File: src/rtl/mux_arb_pkg.sv
// Shared types and helpers for the 4-way round-robin mux arbiter.
package mux_arb_pkg;

    localparam int NUM_REQ = 4;
    localparam int SEL_W   = 2;

    // Output register occupancy: EMPTY means out_valid=0, FULL means out_valid=1.
    typedef enum logic {
        EMPTY = 1'b0,
        FULL  = 1'b1
    } state_e;

    // Expand a 2-bit requester index into its one-hot grant vector.
    function automatic logic [NUM_REQ-1:0] onehot4(input logic [SEL_W-1:0] sel);
        onehot4 = NUM_REQ'(1) << sel;
    endfunction

endpackage

File: src/rtl/rr_pick4.sv
// Combinational round-robin picker: scans last+1, last+2, last+3, last (mod 4)
// and returns the first requesting index, so the previous winner ranks lowest.
module rr_pick4
    import mux_arb_pkg::*;
(
    input  logic [NUM_REQ-1:0] req,
    input  logic [SEL_W-1:0]   last,
    output logic               any,
    output logic [SEL_W-1:0]   winner
);

    logic [SEL_W-1:0] idx;
    logic             found;

    // Rotating priority scan; the 2-bit index wraps naturally from 3 back to 0.
    always_comb begin
        any    = |req;
        winner = last;
        idx    = '0;
        found  = 1'b0;
        for (int i = 1; i <= NUM_REQ; i++) begin
            idx = last + SEL_W'(i);
            if (!found && req[idx]) begin
                winner = idx;
                found  = 1'b1;
            end
        end
    end

endmodule

File: src/rtl/rr_mux4_arbiter.sv
// Round-robin arbiter sharing one 4:1 data mux between four requesters, with a
// registered valid/ready output stage toward a single consumer.
// Optional burst lock: define ARB_LOCK_EN to add the 'lock' input port.
module rr_mux4_arbiter
    import mux_arb_pkg::*;
#(
    parameter int DATA_W = 4
) (
    input  logic               clk,
    input  logic               rst,
`ifdef ARB_LOCK_EN
    input  logic [NUM_REQ-1:0] lock,
`endif
    input  logic [NUM_REQ-1:0] req,
    input  logic [DATA_W-1:0]  din0,
    input  logic [DATA_W-1:0]  din1,
    input  logic [DATA_W-1:0]  din2,
    input  logic [DATA_W-1:0]  din3,
    output logic [NUM_REQ-1:0] req_ready,
    output logic [SEL_W-1:0]   sel,
    output logic [NUM_REQ-1:0] grant,
    output logic [DATA_W-1:0]  out_data,
    output logic               out_valid,
    input  logic               out_ready
);

    state_e             state_q, state_d;
    logic [DATA_W-1:0]  out_data_q, out_data_d;
    logic [SEL_W-1:0]   sel_q, sel_d;
    logic [NUM_REQ-1:0] grant_q, grant_d;
    logic [SEL_W-1:0]   last_q, last_d;

    logic               pick_any;
    logic [SEL_W-1:0]   pick_winner;
    logic [SEL_W-1:0]   winner;
    logic               cap;

    rr_pick4 u_pick (
        .req    (req),
        .last   (last_q),
        .any    (pick_any),
        .winner (pick_winner)
    );

    // Final winner: a locked, still-requesting last winner keeps the mux; otherwise round-robin.
    always_comb begin
`ifdef ARB_LOCK_EN
        winner = (lock[last_q] && req[last_q]) ? last_q : pick_winner;
`else
        winner = pick_winner;
`endif
        cap = pick_any && ((state_q == EMPTY) || out_ready);
    end

    // State, data and pointer registers; reset leaves requester 0 with top priority.
    always_ff @(posedge clk or posedge rst) begin
        if (rst) begin
            state_q    <= EMPTY;
            out_data_q <= '0;
            sel_q      <= '0;
            grant_q    <= '0;
            last_q     <= SEL_W'(NUM_REQ - 1);
        end else begin
            state_q    <= state_d;
            out_data_q <= out_data_d;
            sel_q      <= sel_d;
            grant_q    <= grant_d;
            last_q     <= last_d;
        end
    end

    // Next state: a capture always fills the register, an accept with no capture drains it.
    always_comb begin
        state_d    = state_q;
        out_data_d = out_data_q;
        sel_d      = sel_q;
        grant_d    = grant_q;
        last_d     = last_q;
        if (cap) begin
            state_d = FULL;
            unique case (winner)
                2'd0:    out_data_d = din0;
                2'd1:    out_data_d = din1;
                2'd2:    out_data_d = din2;
                default: out_data_d = din3;
            endcase
            sel_d   = winner;
            grant_d = onehot4(winner);
            last_d  = winner;
        end else if ((state_q == FULL) && out_ready) begin
            state_d = EMPTY;
            grant_d = '0;
        end
    end

    // Outputs: registered view of the transfer plus the same-cycle acknowledge to the winner.
    always_comb begin
        out_valid = (state_q == FULL);
        out_data  = out_data_q;
        sel       = sel_q;
        grant     = grant_q;
        req_ready = (cap && !rst) ? onehot4(winner) : '0;
    end

endmodule

File: config.mk
export PLATFORM = asap7
export DESIGN_NAME = rr_mux4_arbiter
export DESIGN_NICKNAME = d
export VERILOG_FILES = /design/src/rtl/mux_arb_pkg.sv /design/src/rtl/rr_pick4.sv /design/src/rtl/rr_mux4_arbiter.sv
export SDC_FILE = /design/constraint.sdc
export NUM_CORES = 1
export LEC_CHECK = 0
export BUFFER_PORTS_ARGS = -buffer_cell BUFx2_ASAP7_75t_R
export CAP_MARGIN = 15
export CORE_UTILIZATION = 45
export CORNER = BC
export CTS_BUF_LIST = BUFx4_ASAP7_75t_R
export DETAILED_ROUTE_END_ITERATION = 12
export GPL_TIMING_DRIVEN = 0
export PLACE_DENSITY = 0.74
export REMOVE_ABC_BUFFERS = 1
export SYNTH_ARGS = -nofsm -noshare
export SYNTH_HDL_FRONTEND = slang
export SYNTH_SLANG_ARGS = --single-unit
export TNS_END_PERCENT = 1
File: constraint.sdc
# times in ps, capacitances in fF
create_clock -name clk -period 470 [get_ports clk]
set_input_delay 23.5 -clock clk [delete_from_list [all_inputs] [get_ports clk]]
set_output_delay 23.5 -clock clk [all_outputs]
set_load 10 [all_outputs]
File: asap7_excerpts/config.mk
# Excerpt of asap7/config.mk
# A value set with ?= is a default, which the design's own settings replace.
export DONT_USE_CELLS          = *x1p*_ASAP7* *xp*_ASAP7*
export DONT_USE_CELLS          += SDF* ICG*
export IO_PLACER_H             ?= M4
export IO_PLACER_V             ?= M5
export PLACE_DENSITY ?= 0.60
export MIN_ROUTING_LAYER       ?= M2
export MIN_CLK_ROUTING_LAYER   ?= M4
export MAX_ROUTING_LAYER       ?= M7
File: asap7_excerpts/tech.lef
# Excerpt of asap7/lef/asap7_tech_1x_201209.lef
LAYER M1
  TYPE ROUTING ;
  DIRECTION VERTICAL ;
  PITCH 0.036 ;
  WIDTH 0.018 ;
END M1
LAYER M2
  TYPE ROUTING ;
  DIRECTION HORIZONTAL ;
  WIDTH 0.018 ;
  PITCH 0.045 0.036 ;
END M2
LAYER M3
  TYPE ROUTING ;
  DIRECTION VERTICAL ;
  PITCH 0.036 ;
  WIDTH 0.018 ;
END M3
LAYER M4
  TYPE ROUTING ;
  DIRECTION HORIZONTAL ;
  PITCH 0.048 ;
  WIDTH 0.024 ;
END M4
LAYER M5
  TYPE ROUTING ;
  DIRECTION VERTICAL ;
  PITCH 0.048 ;
  WIDTH 0.024 ;
END M5
LAYER M6
  TYPE ROUTING ;
  DIRECTION HORIZONTAL ;
  PITCH 0.064 ;
  WIDTH 0.032 ;
END M6
LAYER M7
  TYPE ROUTING ;
  DIRECTION VERTICAL ;
  PITCH 0.064 ;
  WIDTH 0.032 ;
  TYPE ROUTING ;
  DIRECTION VERTICAL ;
END M7
# Excerpt of asap7/lef/asap7sc7p5t_28_R_1x_220121a.lef
SITE asap7sc7p5t
  CLASS CORE ;
  SIZE 0.054 BY 0.270 ;
END asap7sc7p5t
File: asap7_excerpts/setRC.tcl
# Excerpt of asap7/setRC.tcl
# kohm/um and fF/um, for estimates until the routed wires are extracted.
set_layer_rc -layer M2 -resistance 4.62311E-02 -capacitance 1.84542E-01
set_layer_rc -layer M3 -resistance 3.63251E-02 -capacitance 1.53955E-01
set_layer_rc -layer M4 -resistance 2.03083E-02 -capacitance 1.89434E-01
set_layer_rc -layer M5 -resistance 1.93005E-02 -capacitance 1.71593E-01
set_layer_rc -layer M6 -resistance 1.18619E-02 -capacitance 1.76146E-01
set_layer_rc -layer M7 -resistance 1.25311E-02 -capacitance 1.47030E-01
set_wire_rc -signal -resistance 3.23151E-02 -capacitance 1.73323E-01
set_wire_rc -clock -resistance 5.13971E-02 -capacitance 1.44549E-01
File: asap7_excerpts/cells.lib
/* An excerpt, not the whole library; the values are those that the flow read. It holds, for a
   selection of cell families, the type with the most total area after synthesis of the first run.
   Some cells of the worst setup path after synthesis of the first run are included. Some of that
   path's arcs have their delay table, in full. Further tables are examples, with their first few
   index points only. Units and nominal conditions, the same in each file, are given once.
   Everything else is left out. */
/* asap7/lib/NLDM/asap7sc7p5t_AO_RVT_FF_nldm_211120.lib.gz */
library (asap7sc7p5t_AO_RVT_FF_nldm_211120) {
  delay_model : table_lookup;
  capacitive_load_unit (1,ff);
  leakage_power_unit : "1pW";
  time_unit : "1ps";
  voltage_unit : "1V";
  input_threshold_pct_fall : 50;
  input_threshold_pct_rise : 50;
  nom_temperature : 0;
  nom_voltage : 0.77;
  output_threshold_pct_fall : 50;
  output_threshold_pct_rise : 50;
  slew_lower_threshold_pct_fall : 10;
  slew_lower_threshold_pct_rise : 10;
  slew_upper_threshold_pct_fall : 90;
  slew_upper_threshold_pct_rise : 90;
  operating_conditions (PVT_0P77V_0C) {
    process : 1;
    temperature : 0;
    voltage : 0.77;
  }
  cell (AO21x1_ASAP7_75t_R) {
    area : 0.08748;
    leakage_power () {
      value : 82.0151;
    }
    pin (Y) {
      direction : output;
      function : "(A1 * A2) + (B)";
    }
    pin (A1) {
      direction : input;
      capacitance : 0.620008;
    }
    pin (A2) {
      direction : input;
      capacitance : 0.634173;
    }
    pin (B) {
      direction : input;
      capacitance : 0.634463;
    }
  }
}
/* asap7/lib/NLDM/asap7sc7p5t_INVBUF_RVT_FF_nldm_220122.lib.gz */
library (asap7sc7p5t_INVBUF_RVT_FF_nldm_211120) {
  cell (INVx1_ASAP7_75t_R) {
    area : 0.04374;
    leakage_power () {
      value : 32.6162;
    }
    pin (Y) {
      direction : output;
      function : "!A";
    }
    pin (A) {
      direction : input;
      capacitance : 0.683716;
    }
  }
}
/* asap7/lib/NLDM/asap7sc7p5t_OA_RVT_FF_nldm_211120.lib.gz */
library (asap7sc7p5t_OA_RVT_FF_nldm_211120) {
  cell (OAI21x1_ASAP7_75t_R) {
    area : 0.11664;
    leakage_power () {
      value : 91.5746;
    }
    pin (Y) {
      direction : output;
      function : "(!A1 * !A2) + (!B)";
    }
    pin (A1) {
      direction : input;
      capacitance : 1.23921;
    }
    pin (A2) {
      direction : input;
      capacitance : 1.07892;
    }
    pin (B) {
      direction : input;
      capacitance : 1.37889;
    }
  }
}
/* asap7/lib/NLDM/asap7sc7p5t_SIMPLE_RVT_FF_nldm_211120.lib.gz */
library (asap7sc7p5t_SIMPLE_RVT_FF_nldm_250407) {
  lu_table_template (delay_template_7x7) {
    variable_1 : input_net_transition;
    variable_2 : total_output_net_capacitance;
  }
  cell (NAND2x2_ASAP7_75t_R) {
    area : 0.1458;
    pin (Y) {
      direction : output;
      function : "(!A) + (!B)";
      timing () {
        related_pin : "B";
        timing_sense : negative_unate;
        timing_type : combinational;
        cell_rise (delay_template_7x7) {
          index_1 ("5, 10, 20, 40, 80, 160, 320");
          index_2 ("1.44, 2.88, 5.76, 11.52, 23.04, 46.08, 92.16");
          values ( \
            "6.34255, 8.44249, 12.4331, 20.1678, 35.4578, 65.9191, 126.773", \
            "7.92297, 10.0419, 14.0515, 21.8378, 37.182, 67.673, 128.519", \
            "10.1703, 12.9648, 17.418, 25.23, 40.6147, 71.1516, 132.055", \
            "13.4707, 17.103, 22.9483, 32.1045, 47.5638, 78.1597, 139.102", \
            "18.4065, 23.1983, 30.8732, 42.9056, 61.3501, 92.3147, 153.208", \
            "26.0384, 32.2279, 42.4121, 58.3301, 82.613, 119.963, 181.664", \
            "38.362, 46.5426, 59.8287, 80.7345, 113.105, 162.384, 237.035" \
          );
        }
      }
    }
    pin (A) {
      direction : input;
      capacitance : 2.09909;
    }
    pin (B) {
      direction : input;
      capacitance : 2.22176;
    }
  }
}
/* asap7/lib/NLDM/asap7sc7p5t_SEQ_RVT_FF_nldm_220123.lib */
library (asap7sc7p5t_SEQ_RVT_FF_nldm_220123) {
  lu_table_template (delay_template_7x7) {
    variable_1 : input_net_transition;
    variable_2 : total_output_net_capacitance;
  }
  power_lut_template (passive_power_template_7x1) {
    variable_1 : input_transition_time;
  }
  cell (DFFASRHQNx1_ASAP7_75t_R) {
    area : 0.37908;
    leakage_power () {
      value : 190.671;
    }
    pin (QN) {
      direction : output;
      function : "IQN";
      timing () {
        related_pin : "CLK";
        timing_sense : non_unate;
        timing_type : rising_edge;
        cell_fall (delay_template_7x7) {
          index_1 ("5, 10, 20, 40, 80, 160, 320");
          index_2 ("0.72, 1.44, 2.88, 5.76, 11.52, 23.04, 46.08");
          values ( \
            "36.5224, 40.4407, 46.7566, 56.3899, 71.9257, 99.6584, 153.253", \
            "38.0546, 41.9779, 48.2945, 57.9249, 73.4601, 101.169, 154.744", \
            "40.8568, 44.7739, 51.0991, 60.73, 76.2625, 103.966, 157.508", \
            "45.0069, 48.9207, 55.2367, 64.8754, 80.4174, 108.155, 161.747", \
            "50.5199, 54.4289, 60.7485, 70.3828, 85.9414, 113.695, 167.257", \
            "57.7569, 61.6462, 67.9493, 77.5765, 93.1119, 120.851, 174.49", \
            "66.8251, 70.6945, 76.9778, 86.5942, 102.135, 129.85, 183.41" \
          );
        }
      }
    }
    pin (CLK) {
      direction : input;
      capacitance : 0.503152;
      internal_power () {
        when : "(!D * !RESETN * !SETN * !QN)";
        rise_power (passive_power_template_7x1) {
          index_1 ("5, 10, 20");
          values ( \
            "0.3345, 0.32966, 0.324972" \
          );
        }
      }
    }
    pin (D) {
      direction : input;
      capacitance : 0.623429;
    }
    pin (RESETN) {
      direction : input;
      capacitance : 0.802909;
    }
    pin (SETN) {
      direction : input;
      capacitance : 1.16446;
    }
    ff (IQN,IQNN) {
      clear : "!SETN";
      clocked_on : "CLK";
      next_state : "!D";
      preset : "!RESETN";
    }
  }
}
# Yosys cells after proc, flatten, opt, wreduce, memory -nomap -nowiden
# Cells that the tools add are included.
[totals]
regBits = 13
latchBits = 0
mem_bits_rw = 0
romBits = 0
in_bits = 23
output_inout_bits = 15
wordCells = 51
mem_count = 0
[classes]
n_addsub = 3
mul = 0
div = 0
order_cmp = 4
eq_ne = 2
shifts = 1
n_mux = 21
n_bitwise = 1
n_reduce_logical = 14
[op_table]
columns = ["operator", "n"]
rows = [
  ["< comparator 2 x 3 -> 1 bit, second input constant", 4],
  ["two-way mux 4 bit", 3],
  ["case mux 4 bit (3 select lines)", 1],
  ["two-way mux 1 bit", 9],
  ["binary-select mux 1 bit (select 2 bit)", 4],
  ["two-way mux 2 bit", 4],
  ["logical AND 1 bit", 6],
  ["adder 2 bit, second input constant", 2],
  ["zero test 1 bit", 4],
  ["OR reduction 4 bit", 1],
  ["<< shifter 1 x 2 -> 4 bit, first input constant", 1],
  ["adder 2 x 1 -> 2 bit, second input constant", 1],
  ["== test 2 x 1 -> 1 bit, second input constant", 1],
  ["== test 2 bit, second input constant", 1],
  ["zero test 2 bit", 1],
  ["nonzero test 2 bit", 1],
  ["logical OR 1 bit", 1],
  ["inverter 1 bit", 1],
]

# Depth between registers and ports, before layout
# Gate-level depths: netlist of the first run.
[logic_depth]
depth_word = 15
depth_mapped = 8
ltp_nobuf = 5

# Cells and area by module
# Synthesis of the first run repeated with hierarchy kept, for this count alone.
[unflattened]
cells_unflattened = 107
area_unflattened_um2 = 13.516
[by_module_without_submodules]
columns = ["mod", "n_inst", "cells_per_inst", "area_per_inst_um2", "seq_area_each_um2"]
rows = [
  ["rr_mux4_arbiter", 1, 91, 11.999, 4.928],
  ["rr_pick4", 1, 16, 1.516, 0.000],
]

# Least setup slack after synthesis of the first run
# Ideal clock, no wire load.
[synth_path]
kind = "reg-to-output"
start = "reg last_q[0]"
end = "out req_ready[3]"
t_arrival_ps = 179.9
required_time_ps = 446.5
path_slack_ps = 266.6
stages_incl_launch_ff = 7
path_buffers = 2
path_cell_list = "DFFASRHQNx1 > AND2x2 > OA21x2 > BUFx6f > NAND2x2 > BUFx6f > AND3x1"
[synth_between]
elab_chain_cells = 15
word_cells_on_any_way = 26
classes_between = "3 x add/sub; 1 x shift; 16 x mux; 6 x reduce/logical"
[synth_rtl]
columns = ["element", "line", "source"]
rows = [
  ["from (decl)", "rr_mux4_arbiter.sv:31", "logic [SEL_W-1:0] last_q, last_d;"],
  ["from (signal assigned)", "rr_mux4_arbiter.sv:62", "last_q <= SEL_W'(NUM_REQ - 1);"],
  ["from (signal assigned)", "rr_mux4_arbiter.sv:68", "last_q <= last_d;"],
  ["adder 2 x 1 -> 2 bit", "rr_pick4.sv:22", "idx = last + SEL_W'(i);"],
  ["binary-select mux 1 bit (select 2 bit)", "rr_pick4.sv:23", "if (!found && req[idx]) begin"],
  ["two-way mux 1 bit (implied by the code)", "rr_pick4.sv:23", ""],
  ["two-way mux 1 bit", "rr_pick4.sv:23", ""],
  ["zero test 1 bit", "rr_pick4.sv:23", ""],
  ["logical AND 1 bit", "rr_pick4.sv:23", ""],
  ["two-way mux 1 bit", "rr_pick4.sv:23", ""],
  ["zero test 1 bit", "rr_pick4.sv:23", ""],
  ["logical AND 1 bit", "rr_pick4.sv:23", ""],
  ["two-way mux 1 bit", "rr_pick4.sv:23", ""],
  ["zero test 1 bit", "rr_pick4.sv:23", ""],
  ["logical AND 1 bit", "rr_pick4.sv:23", ""],
  ["two-way mux 2 bit (*)", "rr_pick4.sv:23", ""],
  ["<< shifter 1 x 2 -> 4 bit (*)", "mux_arb_pkg.sv:15", "onehot4 = NUM_REQ'(1) << sel;"],
  ["two-way mux 4 bit (*)", "rr_mux4_arbiter.sv:102", "req_ready = (cap && !rst) ? onehot4(winner) : '0;"],
  ["to (decl)", "rr_mux4_arbiter.sv:19", "output logic [NUM_REQ-1:0] req_ready,"],
]
# Every way passes the cells marked *; elsewhere a longest branch is shown, timed or not. The select of a mux whose other input is x is not followed.

# Final worst setup path of the first run
[layout_path]
start = "reg last_q[1]"
end = "out req_ready[3]"
# Same word-level chain as after synthesis.

# Cells and area after synthesis of the first run, for the excerpt's cell types
[synth_cells_by_type]
columns = ["cell_type", "n", "area_um2"]
rows = [
  ["DFFASRHQNx1", 13, 4.928],
  ["AO21x1", 15, 1.312],
  ["OAI21x1", 9, 1.050],
  ["INVx1", 18, 0.787],
  ["NAND2x2", 2, 0.292],
  ["other types (16)", 40, 4.549],
  ["total", 97, 12.918],
]

# Cell delays on the worst setup path before layout of the first run
# Ideal clock, no wire load.
[synth_path_start]
kind = "reg-to-output"
launch_clock_arrival_ps = 0.0
[synth_arcs]
columns = ["cell_type", "pins", "edges", "input_slew_ps", "load_cap_fF", "arc_delay_ps", "out_arrival_ps"]
rows = [
  ["DFFASRHQNx1", "CLK->QN", "rise->fall", 0.0, 4.85, 51.8, 51.8],
  ["AND2x2", "A->Y", "fall->fall", 36.1, 0.62, 22.7, 74.5],
  ["OA21x2", "A1->Y", "fall->fall", 6.3, 1.33, 17.1, 91.6],
  ["BUFx6f", "A->Y", "fall->fall", 7.8, 7.87, 15.3, 106.9],
  ["NAND2x2", "B->Y", "fall->rise", 10.1, 3.49, 10.9, 117.8],
  ["BUFx6f", "A->Y", "rise->rise", 16.0, 8.98, 17.6, 135.4],
  ["AND3x1", "B->Y", "rise->rise", 12.5, 10.00, 44.5, 179.9],
]
[synth_path_end]
t_arrival_ps = 179.9
required_time_ps = 446.5
path_slack_ps = 266.6

==> results of run 1 <==
[placed cells by master (no fill, tap or decap), drive strengths merged]
master     instances
AO22               1
AO221              1
OAI21              9
AND2               9
AND3               5
AOI21              4
DFFASRHQN         13
OR3                1
NOR2               5
NAND2              3
BUF               41
INV               18
OR4                1
AO21              15
OA21               2
AOI221             4
TIEHI             13
OR2                1
[power breakdown]
group / switching (mW) / leakage, nW / internal [mW] / total (mW)
Combinational: 0.0791 / 6.05 / 0.0389 / 0.118
Sequential: 0.0107 / 1.55 / 0.0547 / 0.0654
Clock: 0.0133 / 0.304 / 0.0202 / 0.0335
Total: 0.103 / 7.90 / 0.114 / 0.217
[kinds of logic (layout without fill, tap and decap cells)]
kind of cell | count (synthesis) | count (layout)
buf+inv | 22 | 59
other cells | 1 | 13
compound gates | 36 | 36
flops | 13 | 13
simple gates | 25 | 25
[cells in the mapped netlist, drive strengths merged]
| cell | instances |
|---|---|
| OR3 | 1 |
| OR2 | 1 |
| AOI21 | 4 |
| AO22 | 1 |
| AND2 | 9 |
| OA21 | 2 |
| AO21 | 15 |
| NOR2 | 5 |
| AOI221 | 4 |
| AO221 | 1 |
| BUF | 4 |
| TIEHI | 1 |
| INV | 18 |
| OAI21 | 9 |
| OR4 | 1 |
| DFFASRHQN | 13 |
| AND3 | 5 |
| NAND2 | 3 |
[state kept, by name (all words and copies together) (netlist names)]
name	cells
out_data	4
last_q	2
sel	2
out_valid	1
grant	4
[area by class of cell]
class | instances | area share (%)
Multi-Input combinational cell | 61 | 38.51
Sequential cell | 13 | 28.86
Timing Repair Buffer | 37 | 15.80
Tap cell | 38 | 6.490
Inverter | 18 | 4.611
Tie cell | 13 | 3.330
Clock buffer | 4 | 2.391
[critical path: stages (launching register included)]
cell         delay [ps]
DFFASRHQNx1          63
AND2x4               25
AO21x1               33
NAND2x2              37
AND3x1               23
BUFx2                26
[metrics by stage]
step,utilization [%],hold WS (ps)
finish,62.89,3.663
global route,62.89,4.462
CTS,62.89,3.622
detailed placement,61.39,39.57
global placement,61.39,39.36
floorplan,-,29.35
[worst paths after layout]
path	startpoint	endpoint	slack, ps	cells past startpoint
setup / recovery	last_q[1]	req_ready[3]	200	5
hold reg to reg	sel[1]	sel[1]	40	1
setup reg to reg	last_q[1]	out_data[2]	269	5
hold / removal	out_ready	out_valid	4	3
min in group asynchronous	rst	out_valid	6	2
max in group asynchronous	rst	last_q[0]	419	2
[routing by layer]
layer,vias up,share of wire [%],global-route usage (%)
M1,407,-,-
M2,498,35,12.11
M3,57,46,12.68
M4,19,11,2.576
M5,0,7.8,2.963
M6,0,0,0
M7,-,0,0
==> reports/results.tsv, run 1 <==
metric	value	unit
cts_root_buffer	BUFx4	
numCtsBuffers	3	
fmax	3700	MHz
m2_length	85	microns
maxCapViolations	0	
htreeDepth	1	
grt_usage	6.190	%
rows	19	
die_w	7.357	microns
critPathLaunchType	flip-flop	
io_buffers	37	
route.m3.wl	113	microns
arrival	247	ps
clk_latency	36	ps
cts_setup_buffers	0	
antenna_cells	0	
ys_top_cells_by_area	DFFASRHQNx1 (38%), AO21x1 (10%), OAI21x1 (8.1%)	
ys_seq_elements	13	
cts_buffer_depth	2	
vias	981	
multi_input_area	6.576	sq um
synth_fa_ha_area_share	0	%
hold_viol	0	
power.total	217.0	uW
status	finished, final reports clean	
finalNonFillerCells	184	
grt_max_degree	18	
holdCritPathClass	input pin to flip-flop	
setup_viol	0	
overflow	0	
wirelength	245	microns
ir_drop	5.203	mV
layout.nets	170	
grt_pass1_wl	425	microns
area_growth	32.17	%
cts_hold_buf	0	
cts.sinks	13	
place.gp.congestion	0.4947	
dr.first_iter.drc_count	13	
drt_pre_antenna_iters	2	
place_area	16.66	sq um
ios	38	
avgRoutedWirePerCell	1.332	microns
hpwl	201.6	microns
final.fill_count	161	
crit_required	447	ps
vias_per_cell	5.332	
p_leak	7.902	nW
drive_above_1_share	39.04	%
netlist_area	12.92	sq um
fin_tns_setup	0	ps
dr_wl_m4	27	microns
powerDensity	12710	mW/mm^2
syn_avg_cell_area	0.1332	sq um
synthSimpleGateAreaFrac	18.85	%
core-area	27.15	sq um
die-height	7.357	microns
dp_cells	180	
ant_nets	0	
rsz0062_at_grt	no	
grt_pass1_vias	1042	
synth_top_area_cell	DFFASRHQNx1	
seqCellArea	4.928	sq um
start_util	47.58	%
synth_top_area_share	38.15	%
tightest_slew	100.3	ps
netlist_instances	97	
synth_comb_area_leader	compound AO/OA/AOI/OAI gates	
path_max_fanout	12	
layout_setup_ws	199.7	ps
slew_violations	0	
synth.distinct_cells	21	
yosysWarnings	1	
clk_pin_slew	13	ps
drc	0	
fin_skew	1.425	ps
die-area	54.13	sq um
synth-xor-area-share	0	%
maxSlewHeadroom	68.67	%
dpl_worst_slack	241.0	ps
period_share	57.50	%
yosysSeqAreaShare	38.15	%
period_minus_slack	270.3	ps
path_class	flip-flop to output pin	
synth-compound-area-share	32.05	%
cts_tree	done	
cts_resized	0	
design_area	17.07	sq um
cp-end-kind	output pin	
(Power assumes the default switching activity.)
==> inputs of run 2 (changes only) <==
--- a/config.mk
+++ b/config.mk
@@ -12,7 +12,7 @@
 export CTS_BUF_LIST = BUFx4_ASAP7_75t_R
 export DETAILED_ROUTE_END_ITERATION = 12
 export GPL_TIMING_DRIVEN = 0
-export PLACE_DENSITY = 0.74
+export PLACE_DENSITY = 0.77
 export REMOVE_ABC_BUFFERS = 1
 export SYNTH_ARGS = -nofsm -noshare
 export SYNTH_HDL_FRONTEND = slang
==> constraint.sdc (replaced) <==
# times in ps, capacitances in fF
create_clock -name clk -period 230 [get_ports clk]
set_input_delay 11.5 -clock clk [delete_from_list [all_inputs] [get_ports clk]]
set_output_delay 11.5 -clock clk [all_outputs]
set_load 10 [all_outputs]
==> reports/results.tsv, run 2 (synthesis gave the netlist of run 1 again) <==
metric	value	unit
status	finished, final reports clean	
p_clk_share	14.3	%
holdCritPathClass	input pin to flip-flop	
crit_buf_inv	2	
ir_drop	12.99	mV
grt_usage	6.667	%
fin_skew	1.071	ps
mostFrequentLayoutCells	BUFx2 (43), INVx1 (18), AO21x1 (14)	
final.fill_count	165	
clk_latency	36	ps
avgRoutedWirePerCell	1.340	microns
setup_viol	0	
crit_required	219	ps
p_int	256.6	uW
layout.nets	186	
crit_chain	INVx1, AO22x1, AO221x2, AND2x4, AND3x1, BUFx6f	
seqCellArea	4.928	sq um
io_buffers	37	
power_frac_seq	27.8	%
path_max_fanout	7	
place.gp.congestion	0.4583	
arrival	214	ps
numCtsBuffers	3	
maxSlewHeadroom	68.76	%
cts.sinks	13	
antenna_cells	0	
slew_violations	0	
dr.first_iter.drc_count	50	
overflow	0	
m2_length	88	microns
ant_nets	0	
p_leak	9.215	nW
path_class	flip-flop to output pin	
wirelength	268	microns
grt_pass1_wl	445	microns
grt_pass1_vias	1079	
rsz0062_at_grt	yes	
grt_max_degree	18	
cts_tree	done	
clk_pin_slew	12	ps
final_common_cell	BUFx2	
p_switching	219.6	uW
dr_wl_m4	22	microns
area_growth	43.79	%
period_share	98.00	%
hold_viol	0	
vias_per_cell	5.460	
routed.top_layer	M5	
drt_pre_antenna_iters	3	
powerDensity	25640	mW/mm^2
core-area	27.15	sq um
cts_root_buffer	BUFx4	
finalNonFillerCells	200	
period_minus_slack	225.4	ps
route.m3.wl	133	microns
rows	19	
dpl_worst_slack	13.00	ps
maxCapViolations	0	
drc	0	
cp-end-kind	output pin	
drive_above_1_share	45.68	%
cpPeakStageDelay	56	ps
htreeDepth	1	
switching_share	46.12	%
crit_slowest_cell	DFFASRHQNx1	
path_delay_family	flip-flops	
vias	1092	
critPathLaunchType	flip-flop	
start_util	47.58	%
multi_input_area	6.648	sq um
ios	38	
layout_setup_ws	4.593	ps
hpwl	202.8	microns
fmax	4436	MHz
combPwrFrac	57.9	%
die-height	7.357	microns
die-area	54.13	sq um
tightest_slew	99.98	ps
die_w	7.357	microns
dp_cells	180	
postLayoutCoreUtil	68.42	%
cts_buffer_depth	2	
## run 2: tightest hold or removal path, stage by stage
cell and delay (ps):
BUFx2 10, BUFx2 12, INVx1 4, AO21x1 13
## run 2: per-layer routing
layer,track usage [%],vias to the layer above
M2,13.56,556
M7,0,-
M4,1.530,26
M3,13.47,71
M5,4.115,0
M1,-,439
M6,0,0
## run 2: layout make-up
class                   instances  area share, %
tie cells                      13          3.061
inverters                      18          4.239
multi-input cells              61          35.79
repair buffers                 53          22.21
flip-flops and latches         13          26.53
clock buffers                   4          2.198
well taps                      38          5.965
## run 2: what timing repair did
item                       in CTS  in global routing
setup buffers                   5                  1
hold endpoints to repair       16                  0
hold buffers                   10                  0
resized for setup               6                  4
setup endpoints to repair       4                  4
pin swaps                       1                  3
## run 2: path summary, 6_finish.rpt
path	startpoint	endpoint	slack (ps)	cells after the start
worst max-delay path	last_q[1]	req_ready[3]	5	6
worst min-delay path	out_ready	out_valid	3	4
worst max register to register	last_q[1]	out_data[0]	24	8
worst min register to register	sel[0]	sel[0]	39	1
max in group asynchronous	rst	last_q[1]	178	3
min in group asynchronous	rst	sel[0]	7	3
## run 2: power by group through the flow
stage,clock network [mW],registers (mW),logic (mW)
5_1_grt,0.0710,0.134,0.286
3_5_place_dp,0,0.135,0.243
3_3_place_gp,0,0.135,0.240
2_1_floorplan,0,0.133,0.196
6_report,0.0679,0.133,0.276
4_1_cts,0.0685,0.132,0.272
## run 2: through the flow
stage                     total power [mW]  TNS (ps)  area [sq um]  hold WS (ps)
after global routing                0.4903   -0.8514         18.57         4.694
after floorplan                     0.3292         0         12.86         17.35
after global placement              0.3750         0         16.66         29.67
after detailed placement            0.3785         0         16.66         30.11
final                               0.4763         0         18.57         2.687
after CTS                           0.4728         0         18.37         2.316
==> inputs of run 3 (changes only) <==
--- a/config.mk
+++ b/config.mk
@@ -14,6 +14,7 @@
 export GPL_TIMING_DRIVEN = 0
 export PLACE_DENSITY = 0.77
 export REMOVE_ABC_BUFFERS = 1
+export SETUP_SLACK_MARGIN = 5.0
 export SYNTH_ARGS = -nofsm -noshare
 export SYNTH_HDL_FRONTEND = slang
 export SYNTH_SLANG_ARGS = --single-unit
==> reports/results.tsv, run 3 (synthesis gave the netlist of run 1 again) <==
metric	value	unit
path_max_fanout	5	
p_clk_share	14.2	%
route.m3.wl	131	microns
worstRegToRegCells	8	
clk_latency	36	ps
vias	1096	
grt_pass1_vias	1081	
drc	0	
layout.nets	188	
ant_nets	0	
p_switching	220.3	uW
place_area	16.66	sq um
postLayoutCoreUtil	69.28	%
period_share	97.22	%
maxCapViolations	0	
cts_buffer_depth	2	
cts.sinks	13	
io_buffers	37	
period_minus_slack	223.6	ps
core-area	27.15	sq um
ff2ff_setup_slack	26	ps
slew_violations	0	
grt_max_degree	18	
cp-end-kind	output pin	
cts_root_buffer	BUFx4	
fin_tns_setup	0	ps
rsz0062_at_grt	yes	
antenna_cells	0	
vias_per_cell	5.426	
die_w	7.357	microns
crit_required	219	ps
m2_length	84	microns
overflow	0	
htreeDepth	1	
drt_pre_antenna_iters	3	
die-area	54.13	sq um
setup_viol	0	
cts_tree	done	
ios	38	
multi_input_area	6.648	sq um
avgRoutedWirePerCell	1.297	microns
clk_pin_slew	12	ps
status	finished, final reports clean	
wirelength	262	microns
powerDensity	25550	mW/mm^2
crit_chain	AND2x4, AO21x1, AO221x2, NOR2x2, AND3x1, BUFx4f	
hold_depth	4	
drive_above_1_share	46.34	%
arrival	212	ps
power_frac_seq	27.6	%
fmax	4472	MHz
min_delay_worst_endpoint	out_valid	
dr.first_iter.drc_count	58	
r2r_start	last_q[1]	
p_leak	9.434	nW
hpwl	202.8	microns
crit_slowest_cell	DFFASRHQNx1	
holdCritStartpoint	out_ready	
final_common_cell	BUFx2	
start_util	47.58	%
die-height	7.357	microns
r2r-end	out_data[0]	
tightest_slew	98.85	ps
ir_drop	13.33	mV
place.gp.congestion	0.4583	
grt_usage	6.667	%
holdCritPathClass	input pin to flip-flop	
cpPeakStageDelay	56	ps
critPathLaunchType	flip-flop	
path_class	flip-flop to output pin	
hold_viol	0	
mostFrequentLayoutCells	BUFx2 (43), INVx1 (18), AO21x1 (14)	
fin_skew	1.020	ps
design_area	18.81	sq um
seqCellArea	4.928	sq um
combPwrFrac	58.3	%
grt_pass1_wl	445	microns
switching_share	45.85	%
dr_wl_m4	22	microns
area_growth	45.60	%
maxSlewHeadroom	69.11	%
rows	19	
p_int	260.2	uW
final.fill_count	157	
numCtsBuffers	3	
## run 3: cell count changes in the layout (fill, tap and decap cells not counted)
cell	change
BUFx4f	+2
## run 3: area by class of cell
cell class / instances / area share, %
multi-input combinational: 61 / 35.35
sequential: 13 / 26.20
timing repair buffer: 55 / 23.18
tap: 38 / 5.891
inverter: 18 / 4.186
tie: 13 / 3.023
clock buffer: 4 / 2.171
## run 3: how the worst max path moves through the flow
stage                         start            to  cells past startpoint
after global placement    last_q[1]  req_ready[3]                      5
after detailed placement  last_q[1]  req_ready[3]                      5
after CTS                 last_q[0]  req_ready[3]                      6
after floorplan           last_q[1]  req_ready[3]                      4
final                     last_q[1]  req_ready[2]                      6
after global routing      last_q[1]  req_ready[3]                      6
## run 3: what timing repair did
item | CTS | global route
pin swaps | 1 | 3
endpoints found under the hold margin | 16 | 0
setup buffers | 6 | 2
setup endpoints to repair | 4 | 4
gates resized for setup | 9 | 3
hold buffers | 10 | 0
## run 3: routing by layer
layer | GRT usage, % | up-vias | share of wire (%)
M4 | 1.530 | 27 | 8.4
M7 | 0 | - | 0
M5 | 4.115 | 0 | 9.2
M1 | - | 443 | -
M3 | 13.47 | 71 | 50
M2 | 13.56 | 555 | 32
M6 | 0 | 0 | 0
## run 3: power by group through the flow
stage | Clock [mW] | Combinational [mW] | Sequential (mW)
2_1_floorplan | 0 | 0.196 | 0.133
3_3_place_gp | 0 | 0.240 | 0.135
3_5_place_dp | 0 | 0.243 | 0.135
4_1_cts | 0.0685 | 0.275 | 0.132
5_1_grt | 0.0710 | 0.290 | 0.134
6_report | 0.0682 | 0.280 | 0.132
## run 3: worst max-delay path, delay by kind of cell (launching register included)
kind / cells / cell delay [ps]
flip-flops: 1 / 56
buffers and inverters: 1 / 20
AND/OR/NAND/NOR: 3 / 54
AO/OA/AOI/OAI: 2 / 44
## run 3: per-stage QoR
| step | instances | hold slack, ps | setup WS [ps] | total power, mW |
|---|---|---|---|---|
| after floorplan | 105 | 17.35 | 25.18 | 0.3292 |
| after global placement | 180 | 29.67 | 15.23 | 0.3750 |
| after detailed placement | 180 | 30.11 | 13.00 | 0.3785 |
| after CTS | 200 | 2.316 | 4.497 | 0.4758 |
| after global routing | 202 | 4.694 | 2.664 | 0.4946 |
| final | 202 | 2.893 | 6.404 | 0.4805 |
